This design was run with a modified .lib file in place of the original IHP SG13G2 PDK's. Gate delays, capacitances and power were changed (see the excerpt below), so these are not the results of the original IHP SG13G2. The PDK's .lef, .gds and wire RC files are unchanged.

## src/rtl/imem_fetch_pkg.sv

```systemverilog
// imem_fetch_pkg: shared constants, pipeline stage type and pc helper for the
// LC3 instruction-memory responder and its protocol checker.
package imem_fetch_pkg;

   localparam int IMEM_WORD_W = 16;
   localparam logic [IMEM_WORD_W-1:0] IMEM_DEFAULT_BASE = 16'h3000;

   // One slot of the read pipeline: response word plus the npc that rode along.
   typedef struct packed {
      logic                   valid;
      logic [IMEM_WORD_W-1:0] data;
      logic [IMEM_WORD_W-1:0] npc;
   } imem_pipe_stage_t;

   // Sequential successor of a fetch address; wraps 16'hFFFF -> 16'h0000.
   function automatic logic [IMEM_WORD_W-1:0] next_pc(input logic [IMEM_WORD_W-1:0] pc);
      return pc + 16'd1;
   endfunction

endpackage

```

## src/rtl/imem_fetch_checker.sv

```systemverilog
// imem_fetch_checker: address decode, fetch counter and sticky protocol flags
// (address range, npc == pc+1, sequential pc unless a flush intervened).
module imem_fetch_checker
   import imem_fetch_pkg::*;
#(
   parameter logic [IMEM_WORD_W-1:0] BASE_ADDR = IMEM_DEFAULT_BASE,
   parameter int DEPTH = 256,
   localparam int AW = $clog2(DEPTH)
) (
   input  logic                   clock,
   input  logic                   reset,
   input  logic                   req,
   input  logic                   flush,
   input  logic [IMEM_WORD_W-1:0] pc,
   input  logic [IMEM_WORD_W-1:0] npc,
   output logic [AW-1:0]          rd_idx,
   output logic                   out_of_range,
   output logic [IMEM_WORD_W-1:0] fetch_count,
   output logic                   addr_err,
   output logic                   npc_err,
   output logic                   seq_err
);

   logic [IMEM_WORD_W-1:0] offset;
   logic [IMEM_WORD_W-1:0] count_reg;
   logic [IMEM_WORD_W-1:0] prev_pc_reg;
   logic                   prev_valid_reg;
   logic                   addr_err_reg;
   logic                   npc_err_reg;
   logic                   seq_err_reg;
   logic                   seq_break;

   // The full 16-bit offset decides range; only its low bits index the array.
   assign offset       = pc - BASE_ADDR;
   assign rd_idx       = offset[AW-1:0];
   assign out_of_range = (offset >= 16'(DEPTH));

   // A request on a flush edge starts a fresh sequence, so it is never a break.
   assign seq_break = prev_valid_reg && !flush && (pc != next_pc(prev_pc_reg));

   // Count accepted requests, track the previous pc and latch the sticky flags.
   always_ff @(posedge clock or posedge reset) begin
      if (reset) begin
         count_reg      <= '0;
         prev_pc_reg    <= '0;
         prev_valid_reg <= 1'b0;
         addr_err_reg   <= 1'b0;
         npc_err_reg    <= 1'b0;
         seq_err_reg    <= 1'b0;
      end else if (req) begin
         count_reg      <= count_reg + 16'd1;
         prev_pc_reg    <= pc;
         prev_valid_reg <= 1'b1;
         if (out_of_range)
            addr_err_reg <= 1'b1;
         if (npc != next_pc(pc))
            npc_err_reg <= 1'b1;
         if (seq_break)
            seq_err_reg <= 1'b1;
      end else if (flush) begin
         prev_valid_reg <= 1'b0;
      end
   end

   assign fetch_count = count_reg;
   assign addr_err    = addr_err_reg;
   assign npc_err     = npc_err_reg;
   assign seq_err     = seq_err_reg;

endmodule

```

## src/rtl/imem_fetch_responder.sv

```systemverilog
// imem_fetch_responder: LC3 instruction memory model on the fetch_out bus with a
// READ_LAT-deep read pipeline, flush support and protocol checking.
// Optional build macro IMEM_PARITY_EN adds per-word even parity, the
// parity_inject input and the sticky parity_err output.
module imem_fetch_responder
   import imem_fetch_pkg::*;
#(
   parameter logic [IMEM_WORD_W-1:0] BASE_ADDR = IMEM_DEFAULT_BASE,
   parameter int DEPTH = 256,
   parameter int READ_LAT = 1,
   localparam int AW = $clog2(DEPTH)
) (
   input  logic                   clock,
   input  logic                   reset,
   input  logic                   enable_fetch,
   input  logic [IMEM_WORD_W-1:0] pc,
   input  logic [IMEM_WORD_W-1:0] npc,
   input  logic                   Imem_rd,
   input  logic                   flush,
   input  logic                   wr_en,
   input  logic [AW-1:0]          wr_addr,
   input  logic [IMEM_WORD_W-1:0] wr_data,
`ifdef IMEM_PARITY_EN
   input  logic                   parity_inject,
   output logic                   parity_err,
`endif
   output logic                   instr_valid,
   output logic [IMEM_WORD_W-1:0] instr_dout,
   output logic [IMEM_WORD_W-1:0] npc_out,
   output logic [IMEM_WORD_W-1:0] fetch_count,
   output logic                   addr_err,
   output logic                   npc_err,
   output logic                   seq_err
);

   logic                   req;
   logic [AW-1:0]          rd_idx;
   logic                   out_of_range;

   logic [IMEM_WORD_W-1:0] mem_reg [DEPTH];
   logic [IMEM_WORD_W-1:0] rd_word_reg;

   // Stage 0 control; its data comes straight from the registered array read.
   logic                   s0_valid_reg;
   logic                   s0_zero_reg;
   logic [IMEM_WORD_W-1:0] s0_npc_reg;

   imem_pipe_stage_t       pipe [READ_LAT];

   assign req = enable_fetch & Imem_rd;

   imem_fetch_checker #(
      .BASE_ADDR (BASE_ADDR),
      .DEPTH     (DEPTH)
   ) u_checker (
      .clock        (clock),
      .reset        (reset),
      .req          (req),
      .flush        (flush),
      .pc           (pc),
      .npc          (npc),
      .rd_idx       (rd_idx),
      .out_of_range (out_of_range),
      .fetch_count  (fetch_count),
      .addr_err     (addr_err),
      .npc_err      (npc_err),
      .seq_err      (seq_err)
   );

   // Block RAM: preload write and read-first registered read on each request.
   always_ff @(posedge clock) begin
      if (wr_en)
         mem_reg[wr_addr] <= wr_data;
      if (req)
         rd_word_reg <= mem_reg[rd_idx];
   end

   // First pipeline stage; s0_zero_reg masks the array word after reset and for
   // out-of-range requests, and only a new request changes the held contents.
   always_ff @(posedge clock or posedge reset) begin
      if (reset) begin
         s0_valid_reg <= 1'b0;
         s0_zero_reg  <= 1'b1;
         s0_npc_reg   <= '0;
      end else begin
         s0_valid_reg <= req;
         if (req) begin
            s0_zero_reg <= out_of_range;
            s0_npc_reg  <= npc;
         end
      end
   end

   assign pipe[0].valid = s0_valid_reg;
   assign pipe[0].data  = s0_zero_reg ? 16'h0000 : rd_word_reg;
   assign pipe[0].npc   = s0_npc_reg;

`ifdef IMEM_PARITY_EN
   logic                par_mem_reg [DEPTH];
   logic                rd_par_reg;
   logic [READ_LAT-1:0] bad;
   logic                parity_err_reg;

   // Parity RAM alongside the data array; inject flips the stored bit.
   always_ff @(posedge clock) begin
      if (wr_en)
         par_mem_reg[wr_addr] <= (^wr_data) ^ parity_inject;
      if (req)
         rd_par_reg <= par_mem_reg[rd_idx];
   end

   // Out-of-range reads return a synthetic zero and carry no stored parity.
   assign bad[0] = !s0_zero_reg && ((^rd_word_reg) != rd_par_reg);
`endif

   // Later stages move a word forward only when it is live; flush kills them.
   genvar gi;
   generate
      for (gi = 1; gi < READ_LAT; gi++) begin : g_stage
         imem_pipe_stage_t stage_reg;

         // Shift valid every cycle; capture payload only for a surviving word.
         always_ff @(posedge clock or posedge reset) begin
            if (reset) begin
               stage_reg <= '0;
            end else begin
               stage_reg.valid <= pipe[gi-1].valid && !flush;
               if (pipe[gi-1].valid && !flush) begin
                  stage_reg.data <= pipe[gi-1].data;
                  stage_reg.npc  <= pipe[gi-1].npc;
               end
            end
         end

         assign pipe[gi] = stage_reg;

`ifdef IMEM_PARITY_EN
         logic bad_reg;

         // Parity status follows its word down the pipeline.
         always_ff @(posedge clock or posedge reset) begin
            if (reset)
               bad_reg <= 1'b0;
            else if (pipe[gi-1].valid && !flush)
               bad_reg <= bad[gi-1];
         end

         assign bad[gi] = bad_reg;
`endif
      end
   endgenerate

   assign instr_valid = pipe[READ_LAT-1].valid;
   assign instr_dout  = pipe[READ_LAT-1].data;
   assign npc_out     = pipe[READ_LAT-1].npc;

`ifdef IMEM_PARITY_EN
   // Latch a parity mismatch seen on any returned valid word.
   always_ff @(posedge clock or posedge reset) begin
      if (reset)
         parity_err_reg <= 1'b0;
      else if (instr_valid && bad[READ_LAT-1])
         parity_err_reg <= 1'b1;
   end

   assign parity_err = parity_err_reg;
`endif

endmodule

```

## config.mk

```make
export PLATFORM = ihp-sg13g2
export DESIGN_NAME = imem_fetch_responder
export DESIGN_NICKNAME = d
export VERILOG_FILES = /design/src/rtl/imem_fetch_pkg.sv /design/src/rtl/imem_fetch_checker.sv /design/src/rtl/imem_fetch_responder.sv
export SDC_FILE = /design/constraint.sdc
export NUM_CORES = 2
export LEC_CHECK = 0
export BUFFER_PORTS_ARGS = -buffer_cell sg13g2_buf_2
export CORE_ASPECT_RATIO = 2
export CORE_MARGIN = 30
export CORE_UTILIZATION = 65
export DETAILED_ROUTE_END_ITERATION = 10
export LIB_FILES = /design/modified/sg13g2_stdcell_typ_1p20V_25C.lib
export PLACE_DENSITY = 0.95
export SLEW_MARGIN = 10
export SYNTH_ARGS = -nofsm -noshare
export SYNTH_HDL_FRONTEND = slang
export SYNTH_SLANG_ARGS = --single-unit
```

## constraint.sdc

```tcl
create_clock -name clock -period 3.6 [get_ports clock]
set_input_delay 0.54 -clock clock [delete_from_list [all_inputs] [get_ports clock]]
set_output_delay 0.54 -clock clock [all_outputs]
set_load 0.02 [all_outputs]
```

## ihp-sg13g2_excerpts/config.mk

```make
# Excerpt of ihp-sg13g2/config.mk
# The design's config.mk overrides what is set with ?=.
export DONT_USE_CELLS += \
sg13g2_lgcp_1 \
sg13g2_sighold \
sg13g2_slgcp_1 \
sg13g2_dfrbp_2
export MIN_ROUTING_LAYER    ?= Metal2
export MAX_ROUTING_LAYER    ?= Metal5
```

## ihp-sg13g2_excerpts/tech.lef

```lef
# Excerpt of ihp-sg13g2/lef/sg13g2_tech.lef
LAYER Metal1
  TYPE ROUTING ;
  DIRECTION HORIZONTAL ;
  PITCH 0.42 ;
  WIDTH 0.16 ;
END Metal1
LAYER Metal2
  TYPE ROUTING ;
  DIRECTION VERTICAL ;
  PITCH 0.48 ;
  WIDTH 0.20 ;
END Metal2
LAYER Metal3
  TYPE ROUTING ;
  DIRECTION HORIZONTAL ;
  PITCH 0.42 ;
  WIDTH 0.20 ;
END Metal3
LAYER Metal4
  TYPE ROUTING ;
  DIRECTION VERTICAL ;
  PITCH 0.48 ;
  WIDTH 0.20 ;
END Metal4
LAYER Metal5
  TYPE ROUTING ;
  DIRECTION HORIZONTAL ;
  PITCH 0.42 ;
  WIDTH 0.20 ;
END Metal5
# Excerpt of ihp-sg13g2/lef/sg13g2_stdcell.lef
SITE CoreSite
  CLASS CORE ;
  SIZE 0.48 BY 3.78 ;
END CoreSite
```

## ihp-sg13g2_excerpts/setRC.tcl

```tcl
# Excerpt of ihp-sg13g2/setRC.tcl
# kohm/um and pF/um, for estimates until the routed wires are extracted.
set_layer_rc -layer Metal2 -resistance 2.53519E-03 -capacitance 1.69121E-04
set_layer_rc -layer Metal3 -resistance 1.54329E-03 -capacitance 1.82832E-04
set_layer_rc -layer Metal4 -resistance 6.31424E-04 -capacitance 1.66454E-04
set_layer_rc -layer Metal5 -resistance 6.84051E-04 -capacitance 8.57431E-05
set_wire_rc -signal -resistance 2.07259E-03 -capacitance 1.73072E-04
set_wire_rc -clock -resistance 2.48603E-03 -capacitance 1.44812E-04
```

## ihp-sg13g2_excerpts/modified/cells.lib

```liberty
/* modified .lib (not the original values) */
/* An excerpt, not the whole library; the values are the modified ones that the flow read. Cells:
   for some kinds of gate, the type with the most total area after synthesis. It also covers part of
   the worst setup path after layout. Some of that path's arcs have their delay table, with only the
   index points near the path's slews and loads. Of an arc's conditions, only those that set its
   delay on the path are kept. The other tables are samples, cut to their first index points. Other
   cells, attributes and tables are omitted. */
/* /design/modified/sg13g2_stdcell_typ_1p20V_25C.lib (modified) */
library (sg13g2_stdcell_typ_1p20V_25C) {
  delay_model : table_lookup;
  capacitive_load_unit (1,pf);
  leakage_power_unit : "1pW";
  time_unit : "1ns";
  voltage_unit : "1V";
  nom_voltage : 1.2;
  power_lut_template (POWER_7x7ds1) {
    variable_1 : input_transition_time;
    variable_2 : total_output_net_capacitance;
  }
  lu_table_template (TIMING_DELAY_7x7ds1) {
    variable_1 : input_net_transition;
    variable_2 : total_output_net_capacitance;
  }
  power_lut_template (passive_POWER_7x1ds1) {
    variable_1 : input_transition_time;
  }
  cell (sg13g2_a22oi_1) {
    area : 10.8486;
    cell_leakage_power : 80.5417;
    pin (Y) {
      direction : "output";
      function : "!((A1*A2)+(B1*B2))";
      max_capacitance : 0.3;
      timing () {
        related_pin : "B2";
        timing_sense : negative_unate;
        timing_type : combinational;
        when : "(A1 * !A2)";
        cell_rise (TIMING_DELAY_7x7ds1) {
          index_1 ("0.0966, 0.174, 0.3294, 0.6408");
          index_2 ("0.001, 0.0234");
          values ( \
            "0.0974322, 0.275149", \
            "0.119888, 0.317969", \
            "0.150227, 0.394028", \
            "0.191209, 0.510413" \
          );
        }
      }
    }
    pin (A1) {
      direction : "input";
      capacitance : 0.00322775;
    }
    pin (A2) {
      direction : "input";
      capacitance : 0.00321952;
    }
    pin (B1) {
      direction : "input";
      capacitance : 0.00315938;
    }
    pin (B2) {
      direction : "input";
      capacitance : 0.00313601;
    }
  }
  cell (sg13g2_and2_1) {
    area : 9.072;
    cell_leakage_power : 111.464;
    pin (X) {
      direction : "output";
      function : "(A*B)";
      max_capacitance : 0.3;
      timing () {
        related_pin : "A";
        timing_sense : positive_unate;
        timing_type : combinational;
        cell_rise (TIMING_DELAY_7x7ds1) {
          index_1 ("0.0186, 0.0966, 0.174");
          index_2 ("0.001, 0.0234, 0.039");
          values ( \
            "0.0662975, 0.135082, 0.178785", \
            "0.0984872, 0.168245, 0.211872", \
            "0.119611, 0.190195, 0.234048" \
          );
        }
      }
    }
    pin (A) {
      direction : "input";
      capacitance : 0.0029748;
    }
    pin (B) {
      direction : "input";
      capacitance : 0.00296726;
    }
  }
  cell (sg13g2_buf_2) {
    area : 9.072;
    cell_leakage_power : 110.742;
    pin (X) {
      direction : "output";
      function : "A";
      max_capacitance : 0.6;
      internal_power () {
        related_pin : "A";
        rise_power (POWER_7x7ds1) {
          index_1 ("0.0186, 0.0966");
          index_2 ("0.001, 0.0468, 0.078");
          values ( \
            "0.00718803, 0.00791748, 0.00792932", \
            "0.00699212, 0.00753646, 0.00771635" \
          );
        }
      }
    }
    pin (A) {
      direction : "input";
      capacitance : 0.00324788;
    }
  }
  cell (sg13g2_buf_4) {
    area : 14.5152;
    pin (X) {
      direction : "output";
      function : "A";
      max_capacitance : 1.2;
      timing () {
        related_pin : "A";
        timing_sense : positive_unate;
        timing_type : combinational;
        cell_fall (TIMING_DELAY_7x7ds1) {
          index_1 ("0.174, 0.3294, 0.6408");
          index_2 ("0.001, 0.0936");
          values ( \
            "0.166863, 0.25704", \
            "0.213923, 0.310591", \
            "0.276106, 0.385281" \
          );
        }
      }
    }
    pin (A) {
      direction : "input";
      capacitance : 0.00459067;
    }
  }
  cell (sg13g2_dfrbpq_1) {
    area : 48.9888;
    cell_leakage_power : 449.254;
    pin (Q) {
      direction : "output";
      function : "IQ";
      max_capacitance : 0.3;
      timing () {
        related_pin : "CLK";
        timing_sense : non_unate;
        timing_type : rising_edge;
        cell_rise (TIMING_DELAY_7x7ds1) {
          index_1 ("0.0186, 0.0966, 0.174");
          index_2 ("0.001, 0.0234, 0.039");
          values ( \
            "0.14537, 0.206047, 0.246331", \
            "0.180311, 0.241523, 0.281915", \
            "0.204183, 0.265283, 0.305664" \
          );
        }
      }
    }
    pin (CLK) {
      direction : "input";
      capacitance : 0.00282507;
      internal_power () {
        rise_power (passive_POWER_7x1ds1) {
          index_1 ("0.0186, 0.0966, 0.174");
          values ( \
            "0.00673855, 0.0065029, 0.00651901" \
          );
        }
      }
    }
    pin (D) {
      direction : "input";
      capacitance : 0.00144801;
    }
    pin (RESET_B) {
      direction : "input";
      capacitance : 0.00518839;
    }
    ff (IQ,IQN) {
      clear : "RESET_B'";
      clocked_on : "CLK";
      next_state : "D";
    }
  }
  cell (sg13g2_inv_1) {
    area : 5.4432;
    cell_leakage_power : 58.593;
    pin (Y) {
      direction : "output";
      function : "!(A)";
      max_capacitance : 0.3;
      timing () {
        related_pin : "A";
        timing_sense : negative_unate;
        timing_type : combinational;
        cell_rise (TIMING_DELAY_7x7ds1) {
          index_1 ("0.0966, 0.174");
          index_2 ("0.039, 0.0648, 0.108");
          values ( \
            "0.186129, 0.263467, 0.392524", \
            "0.228136, 0.308829, 0.438323" \
          );
        }
      }
    }
    pin (A) {
      direction : "input";
      capacitance : 0.0030395;
    }
  }
  cell (sg13g2_mux2_1) {
    area : 18.144;
    cell_leakage_power : 248.802;
    pin (X) {
      direction : "output";
      function : "(!S*A0)+(S*A1)";
      max_capacitance : 0.3;
      timing () {
        related_pin : "A0";
        timing_sense : positive_unate;
        timing_type : combinational;
        cell_rise (TIMING_DELAY_7x7ds1) {
          index_1 ("0.0186, 0.0966, 0.174");
          index_2 ("0.001, 0.0234, 0.039");
          values ( \
            "0.0629876, 0.119291, 0.154682", \
            "0.0913016, 0.14787, 0.183338", \
            "0.110569, 0.16785, 0.203431" \
          );
        }
      }
      internal_power () {
        related_pin : "S";
        rise_power (POWER_7x7ds1) {
          index_1 ("0.0186, 0.0966, 0.174");
          index_2 ("0.001, 0.0234");
          values ( \
            "0.00953061, 0.00993024", \
            "0.0094347, 0.00981407", \
            "0.00940194, 0.00970697" \
          );
        }
      }
    }
    pin (A0) {
      direction : "input";
      capacitance : 0.00311422;
    }
    pin (A1) {
      direction : "input";
      capacitance : 0.00323076;
    }
    pin (S) {
      direction : "input";
      capacitance : 0.00565635;
    }
  }
  cell (sg13g2_nand2_1) {
    area : 7.2576;
    cell_leakage_power : 45.4975;
    pin (Y) {
      direction : "output";
      function : "!(A*B)";
      max_capacitance : 0.3;
      timing () {
        related_pin : "B";
        timing_sense : negative_unate;
        timing_type : combinational;
        cell_fall (TIMING_DELAY_7x7ds1) {
          index_1 ("0.174, 0.3294");
          index_2 ("0.0648, 0.108, 0.18");
          values ( \
            "0.430324, 0.635243, 0.976117", \
            "0.5083, 0.717662, 1.05936" \
          );
        }
      }
    }
    pin (A) {
      direction : "input";
      capacitance : 0.0040403;
    }
    pin (B) {
      direction : "input";
      capacitance : 0.00416937;
    }
  }
  cell (sg13g2_nor2_1) {
    area : 7.2576;
    cell_leakage_power : 69.6557;
    pin (Y) {
      direction : "output";
      function : "!(A+B)";
      max_capacitance : 0.3;
      timing () {
        related_pin : "A";
        timing_sense : negative_unate;
        timing_type : combinational;
        cell_fall (TIMING_DELAY_7x7ds1) {
          index_1 ("0.174, 0.3294, 0.6408");
          index_2 ("0.001, 0.0234, 0.039");
          values ( \
            "0.0645175, 0.153886, 0.195989", \
            "0.0840901, 0.205688, 0.259303", \
            "0.110508, 0.281866, 0.354796" \
          );
        }
      }
    }
    pin (A) {
      direction : "input";
      capacitance : 0.00285824;
    }
    pin (B) {
      direction : "input";
      capacitance : 0.00274392;
    }
  }
  cell (sg13g2_o21ai_1) {
    area : 9.072;
    cell_leakage_power : 116.509;
    pin (Y) {
      direction : "output";
      function : "!((A1+A2)*B1)";
      max_capacitance : 0.3;
      timing () {
        related_pin : "A1";
        timing_sense : negative_unate;
        timing_type : combinational;
        cell_rise (TIMING_DELAY_7x7ds1) {
          index_1 ("0.0186, 0.0966, 0.174");
          index_2 ("0.001, 0.0234, 0.039");
          values ( \
            "0.0648363, 0.216918, 0.321054", \
            "0.0924879, 0.248351, 0.352762", \
            "0.110467, 0.275252, 0.380045" \
          );
        }
      }
    }
    pin (A1) {
      direction : "input";
      capacitance : 0.00394471;
    }
    pin (A2) {
      direction : "input";
      capacitance : 0.0039085;
    }
    pin (B1) {
      direction : "input";
      capacitance : 0.00375527;
    }
  }
  cell (sg13g2_or2_1) {
    area : 9.072;
    cell_leakage_power : 86.1713;
    pin (X) {
      direction : "output";
      function : "(A+B)";
      max_capacitance : 0.3;
      timing () {
        related_pin : "A";
        timing_sense : positive_unate;
        timing_type : combinational;
        cell_rise (TIMING_DELAY_7x7ds1) {
          index_1 ("0.0186, 0.0966");
          index_2 ("0.001, 0.0234, 0.039");
          values ( \
            "0.0738404, 0.160267, 0.217164", \
            "0.122525, 0.209637, 0.266603" \
          );
        }
      }
    }
    pin (A) {
      direction : "input";
      capacitance : 0.00316;
    }
    pin (B) {
      direction : "input";
      capacitance : 0.00294031;
    }
  }
  cell (sg13g2_tiehi) {
    area : 7.2576;
    cell_leakage_power : 33.0977;
    pin (L_HI) {
      direction : "output";
      function : "1";
    }
  }
  cell (sg13g2_xnor2_1) {
    area : 14.5152;
    cell_leakage_power : 169.447;
    pin (Y) {
      direction : "output";
      function : "!(A^B)";
      max_capacitance : 0.3;
      timing () {
        related_pin : "A";
        timing_sense : non_unate;
        timing_type : combinational;
        cell_rise (TIMING_DELAY_7x7ds1) {
          index_1 ("0.0186, 0.0966, 0.174");
          index_2 ("0.001, 0.0234");
          values ( \
            "0.069627, 0.238611", \
            "0.10488, 0.279786", \
            "0.12678, 0.31535" \
          );
        }
      }
    }
    pin (A) {
      direction : "input";
      capacitance : 0.00517205;
    }
    pin (B) {
      direction : "input";
      capacitance : 0.00468125;
    }
  }
}
```

# results with the modified .lib
* Word level (Yosys, flattened, before mapping)
Memory sizes are Yosys's and may differ from the RTL's. A register that Yosys moved wholly into a read port is not among the register bits.
Index checks and enable logic that the tools add are counted.
** Operators by class
- Add/subtract/negate cells :: 4
- $lt $le $gt $ge :: 1
- Equal/unequal tests :: 2
- Mux-type cells :: 5
- Bitwise logic cells :: 1
- Reduce and logical (&&, ||, !) cells :: 7
** Operator list (count)
- 16-bit by 1-bit adder with 16-bit output (second input constant) :: 3
- 16-bit != test :: 2
- 16-bit by 9-bit greater-or-equal comparator with 1-bit output (second input constant) :: 1
- 16-bit two-way mux :: 1
- 16-bit by 14-bit subtractor with 16-bit output (second input constant) :: 1
- 2-bit AND reduction :: 3
- 1-bit two-way mux :: 4
- 1-bit logical AND :: 2
- 2-bit nonzero test :: 1
- 1-bit AND :: 1
- 1-bit logical NOT :: 1
** Word-level totals
- Register bits :: 54
- Bits in writable memories :: 4096
- Input port bits :: 62
- Output and inout bits :: 52
- Memories kept :: 1
** Memory list
- mem_reg :: depth 256, bits a word 16, rd ports 1, clocked after Yosys merged registers in 1, wr ports 1, RTL line imem_fetch_responder.sv:40 : logic [IMEM_WORD_W-1:0] mem_reg [DEPTH];

* Depth between registers and ports, before layout
- Depth after elaboration :: 4
- Depth in mapped cells :: 13
- Depth with buffers taken out :: 9

* Cells and area by module
From an unflattened synthesis, not the netlist that was laid out.
** Unflattened totals
- Cell total of the unflattened synthesis :: 12864
- Area, all modules :: 360489.4 sq um
** By module, submodules not included
- imem_fetch_responder :: times used 1, cells an instance 12612, area each 356271.0 sq um, sequential area each 202323.7 sq um
- imem_fetch_checker :: times used 1, cells an instance 252, area each 4218.4 sq um, sequential area each 1763.6 sq um

* Least setup slack after synthesis
OpenSTA, ideal clock, no wires.
- Kind :: input -> register
- From :: input pc[0]
- To :: register rd_word_reg[12] (read register of mem_reg)
- Arrival :: 2286 ps
- Required time :: 3471 ps
- Slack :: 1185 ps
- Stages on the path :: 9
- Path buffers :: 5
- Cells stage by stage :: buf_8 -> buf_8 -> buf_4 -> buf_4 -> buf_2 -> mux4_1 -> mux4_1 -> a221oi_1 -> nand4_1
** Between the ends
- Longest elaborated chain between the ends :: 1
** RTL lines
- start: declaration :: RTL line imem_fetch_responder.sv:16 : input logic [IMEM_WORD_W-1:0] pc,
- 16-bit by 14-bit subtractor with 16-bit output :: RTL line imem_fetch_checker.sv:34 : assign offset = pc - BASE_ADDR;
- end: declaration :: RTL line imem_fetch_responder.sv:41 : logic [IMEM_WORD_W-1:0] rd_word_reg;
No other way between the ends.
A chain may end at the register's enable or synchronous reset.

* Worst setup path in the final report
- From :: input pc[4]
- To :: register rd_word_reg[10] (read register of mem_reg)
The elaborated chain is that of the path after synthesis.

* Use of the excerpt's cells after synthesis
** Cells by type
- dfrbpq_1 :: count 4166, area of all instances 204087.3 sq um
- mux2_1 :: count 4228, area of all instances 76712.8 sq um
- buf_2 :: count 587, area of all instances 5325.3 sq um
- buf_4 :: count 283, area of all instances 4107.8 sq um
- nor2_1 :: count 286, area of all instances 2075.7 sq um
- nand2_1 :: count 211, area of all instances 1531.4 sq um
- a22oi_1 :: count 119, area of all instances 1291.0 sq um
- o21ai_1 :: count 99, area of all instances 898.1 sq um
- xnor2_1 :: count 32, area of all instances 464.5 sq um
- and2_1 :: count 45, area of all instances 408.2 sq um
- inv_1 :: count 26, area of all instances 141.5 sq um
- or2_1 :: count 10, area of all instances 90.7 sq um
- tiehi :: count 1, area of all instances 7.3 sq um
- types not in the excerpt (21) :: count 2126, area of all instances 53561.1 sq um
- all cells :: count 12219, area of all instances 350702.7 sq um

* Cell delays on the worst setup path of the routed design
Extracted parasitics: loads include the wires, and delays are computed at the effective capacitance, not at the whole load.
** Launch
- Kind :: input -> register
- Arrival at the input port :: 0.5400 ns
** Arcs
- dlygate4sd3_1 :: pins A -> X, edge in and out fall -> fall, input wire delay 0.0001 ns, slew at the input 0.0002 ns, fanout 1, load 0.0123 pF, arc delay 0.5200 ns, arrival at the output 1.0601 ns
- buf_2 :: pins A -> X, edge in and out fall -> fall, input wire delay 0.0002 ns, slew at the input 0.0869 ns, fanout 5, load 0.0664 pF, arc delay 0.2366 ns, arrival at the output 1.2970 ns
- inv_1 :: pins A -> Y, edge in and out fall -> rise, input wire delay 0.0026 ns, slew at the input 0.1480 ns, fanout 4, load 0.0627 pF, arc delay 0.2862 ns, arrival at the output 1.5858 ns
- buf_1 :: pins A -> X, edge in and out rise -> rise, input wire delay 0.0012 ns, slew at the input 0.2850 ns, fanout 7, load 0.0836 pF, arc delay 0.4826 ns, arrival at the output 2.0697 ns
- nor2_1 :: pins A -> Y, edge in and out rise -> fall, input wire delay 0.0006 ns, slew at the input 0.4603 ns, fanout 1, load 0.0177 pF, arc delay 0.2009 ns, arrival at the output 2.2712 ns
- buf_8 :: pins A -> X, edge in and out fall -> fall, input wire delay 0.0004 ns, slew at the input 0.1491 ns, fanout 7, load 0.1462 pF, arc delay 0.2214 ns, arrival at the output 2.4930 ns
- buf_2 :: pins A -> X, edge in and out fall -> fall, input wire delay 0.0039 ns, slew at the input 0.1013 ns, fanout 8, load 0.1084 pF, arc delay 0.3008 ns, arrival at the output 2.7977 ns
- a22oi_1 :: pins B2 -> Y, edge in and out fall -> rise, input wire delay 0.0157 ns, slew at the input 0.2356 ns, fanout 1, load 0.0223 pF, arc delay 0.3370 ns, arrival at the output 3.1503 ns
- nand2_1 :: pins B -> Y, edge in and out rise -> fall, input wire delay 0.0007 ns, slew at the input 0.3241 ns, fanout 1, load 0.0712 pF, arc delay 0.5328 ns, arrival at the output 3.6838 ns
- buf_4 :: pins A -> X, edge in and out fall -> fall, input wire delay 0.0072 ns, slew at the input 0.4886 ns, fanout 1, load 0.0052 pF, arc delay 0.2504 ns, arrival at the output 3.9414 ns
- a22oi_1 :: pins A2 -> Y, edge in and out fall -> rise, input wire delay 0.0000 ns, slew at the input 0.0547 ns, fanout 1, load 0.0201 pF, arc delay 0.2387 ns, arrival at the output 4.1802 ns
- nand4_1 :: pins D -> Y, edge in and out rise -> fall, input wire delay 0.0006 ns, slew at the input 0.3168 ns, fanout 1, load 0.0139 pF, arc delay 0.3080 ns, arrival at the output 4.4888 ns
** End of the path
- Arrival :: 4.4891 ns
- Required time :: 4.2318 ns
- Slack :: -0.2573 ns

# results with the modified .lib
==> results.sh <==
export IMPL_routed_via_density=8.68
export IMPL_first_global_vias=146925
export IMPL_ys_ff_latch=4166
export IMPL_clkLatencyLatePin_ns=0.82
export IMPL_post_place_cells=17258
export IMPL_report_final_slew_viol_count=0
export IMPL_num_vias=157139
export IMPL_layout_area_overhead_vs_synth_pct=21.4
export IMPL_start_util_pct=65.3
export IMPL_maxCapViolCount=0
export IMPL_worst_setup_path_type="primary input to register"
export IMPL_multi_input_comb_area_sq_um=132000
export IMPL_p_per_area_nw_per_um2=212
export IMPL_io_pins=114
export IMPL_arrival_ns=4.49
export IMPL_nets=18018
export IMPL_cpPeakStageDelay_ns=0.53
export IMPL_slowest_stage="nand2_1"
export IMPL_numPortBuffers=113
export IMPL_skew_ns=0.0510
export IMPL_postCtsSetupRepairBufs=0
export IMPL_drt_wl_total_um=1200000
export IMPL_ir_worst_vdd_mv=4.52
export IMPL_clockBufferDepth=4
export IMPL_post_route_period_util_pct=107
export IMPL_grt_pass1_wl_um=1600000
export IMPL_avgSynthCellArea_sq_um=28.7
export IMPL_routedWlPerCell_um=66.1
export IMPL_p_total_mw=90.4
export IMPL_synth_distinct_cells=34
export IMPL_final_cells=18095
export IMPL_max_freq_mhz=259
export IMPL_tritoncts="built"
export IMPL_drt_metal2_wl_um=515000
export IMPL_rsz0062_at_grt="false"
export IMPL_failed_checks="max-fanout violations, negative setup slack"
export IMPL_fillCellCount=12939
export IMPL_drv_fanout=15
export IMPL_slew_headroom_pct=59.1
export IMPL_dr_wl_metal4_um=293000
export IMPL_min_path_type="register to register"
export IMPL_final_common_cell="mux2_1"
export IMPL_drive_above_1_share_pct=9.46
export IMPL_ys_warn_count=1
export IMPL_setup_slack_ns=-0.257
export IMPL_cts_clk_slew_worst_paths_ns=0.04
export IMPL_status="complete, but fails checks"
export IMPL_largest_register_ffs=4096
export IMPL_htreeDepth=7
export IMPL_metal3_length_um=379000
export IMPL_hold_viol_final=0
export IMPL_antenna_left=0
export IMPL_gp_congestion=0.559
export IMPL_grt_antenna_before_repair=4
export IMPL_setup_viol=1
export IMPL_drtIter0Drc=22327
export IMPL_cts_made_buffers=658
export IMPL_crit_path_end_kind="register"
export IMPL_core_area_sq_um=537000
export IMPL_pre_cts_ws_ns=-0.307
export IMPL_taps=0
export IMPL_final_cell_mix="4228 x mux2_1, 4166 x dfrbpq_1, 4112 x tiehi, 1465 x buf_1, 1191 x mux4_1"
export IMPL_critPathRequiredTime_ns=4.23
export IMPL_dieWidth_um=579
export IMPL_grt_max_degree=17
export IMPL_worstPathMaxFanout=8
export IMPL_timing_hold_ws_ns=0.283
export IMPL_p_leak_nw=7840
export IMPL_syn_inst=12219
export IMPL_drc=0
export IMPL_std_cell_rows=274
export IMPL_period_needed_ns=3.86
export IMPL_gr_total_overflow=0
export IMPL_worstPathCellList="dlygate4sd3_1 > buf_2 > inv_1 > buf_1 > nor2_1 > buf_8 > buf_2 > a22oi_1 > nand2_1 > buf_4 > a22oi_1 > nand4_1"
export IMPL_worst_slew_pin_slew_ns=1.02
export IMPL_dpl_hpwl_um=664000
export IMPL_clock_sinks=4166
export IMPL_final_util_pct=79.3
export IMPL_syn_area_sq_um=351000
export IMPL_cp_start_kind="primary input"
export IMPL_cts_root_buf="buf_16"
export IMPL_die_area_sq_um=637000
export IMPL_track_usage_pct=23.2
export IMPL_first_pass_iters=7
export IMPL_die_y_um=1100
export IMPL_seq_area_sq_um=204000
export IMPL_yosysSeqAreaShare_pct=58.2
## per-stage QoR
step | cell area (sq um) | setup TNS [ns]
global placement | 390000 | -0.511
floorplan | 381000 | 0
detailed placement | 390000 | -0.836
CTS | 426000 | 0
global route | 426000 | 0
finish | 426000 | -0.257
## final timing paths
check	start	end	slack, ns	depth (start not counted)
setup reg to reg	u_checker.fetch_count[0]	u_checker.fetch_count[15]	0.82	9
hold / removal	mem_reg[178][2]	mem_reg[178][2]	0.28	1
setup / recovery	pc[4]	rd_word_reg[10]	-0.26	12
min in group asynchronous	reset	u_checker.fetch_count[9]	0.79	3
max in group asynchronous	reset	npc_out[2]	1.78	6
hold reg to reg	mem_reg[178][2]	mem_reg[178][2]	0.28	1
## metal layers
layer	track usage (%)	part of all wire [%]	vias up
Metal5	0.175	0.73	-
Metal3	25.9	32	19842
Metal1	-	-	57299
Metal2	55.9	43	78724
Metal4	15.2	24	1274
## logic make-up (layout without fill, tap and decap cells)
kind of cell	after synthesis	in the layout	share of synthesized area (%)
compound gates	309	309	0.921
xor+xnor	43	43	0.178
buf+inv	1493	3237	4.05
flops	4166	4166	58.2
mux	5419	5419	34.8
other cells	1	4133	0.00207
simple gates	788	788	1.84
## final cells by class
cell class              count  share of cell area, %
clock buffers             777                   8.27
tie cells                4112                   7.01
multi-input cells        6559                   31.1
diodes                     21                 0.0268
clock inverters             1                0.00170
inverters                  28                 0.0366
repair buffers           2431                   5.65
flip-flops and latches   4166                   47.9
## critical path, delay by kind of cell
| kind | cells | cell delay [ns] |
|---|---|---|
| AOI/OAI and AO/OA | 2 | 0.58 |
| buffers and inverters | 7 | 2.30 |
| and+or+nand+nor | 3 | 1.04 |
## synth_stat cells
| master | number | area [sq um] |
|---|---|---|
| nand4_1 | 33 | 359 |
| a21oi_1 | 49 | 445 |
| buf_4 | 283 | 4110 |
| o21ai_1 | 99 | 898 |
| and3_1 | 10 | 127 |
| inv_1 | 26 | 142 |
| and2_1 | 45 | 408 |
| a21o_1 | 8 | 102 |
| buf_8 | 19 | 448 |
| dfrbpq_1 | 4166 | 204000 |
| or3_1 | 2 | 25.4 |
| buf_1 | 576 | 4180 |
| and4_1 | 4 | 58.1 |
| nand3_1 | 54 | 490 |
| xor2_1 | 11 | 160 |
| nor3_1 | 21 | 191 |
| nor2_1 | 286 | 2080 |
| a221oi_1 | 34 | 494 |
| a22oi_1 | 119 | 1290 |
| mux4_1 | 1191 | 45400 |
| xnor2_1 | 32 | 464 |
| nor4_1 | 9 | 98.0 |
| buf_2 | 587 | 5330 |
| or2_1 | 10 | 90.7 |
| nor4_2 | 1 | 21.8 |
| nand3b_1 | 4 | 50.8 |
| inv_2 | 2 | 14.5 |
| nor2b_1 | 26 | 236 |
| mux2_1 | 4228 | 76700 |
| nand2_1 | 211 | 1530 |
| nand2b_1 | 67 | 608 |
| tiehi | 1 | 7.26 |
| and4_2 | 1 | 16.3 |
| or4_1 | 4 | 58.1 |
## what timing repair did
action / in CTS / in global routing
hold buffers: 38 / 0
resized for setup: 0 / 0
hold endpoints to repair: 60 / 0
## where the power goes
part,internal [mW],switching (mW)
Clock,23.1,18.2
Sequential,40.0,1.37
Combinational,3.36,4.37
Total,66.5,24.0
No activity file was read; power rests on OpenSTA's default activity.
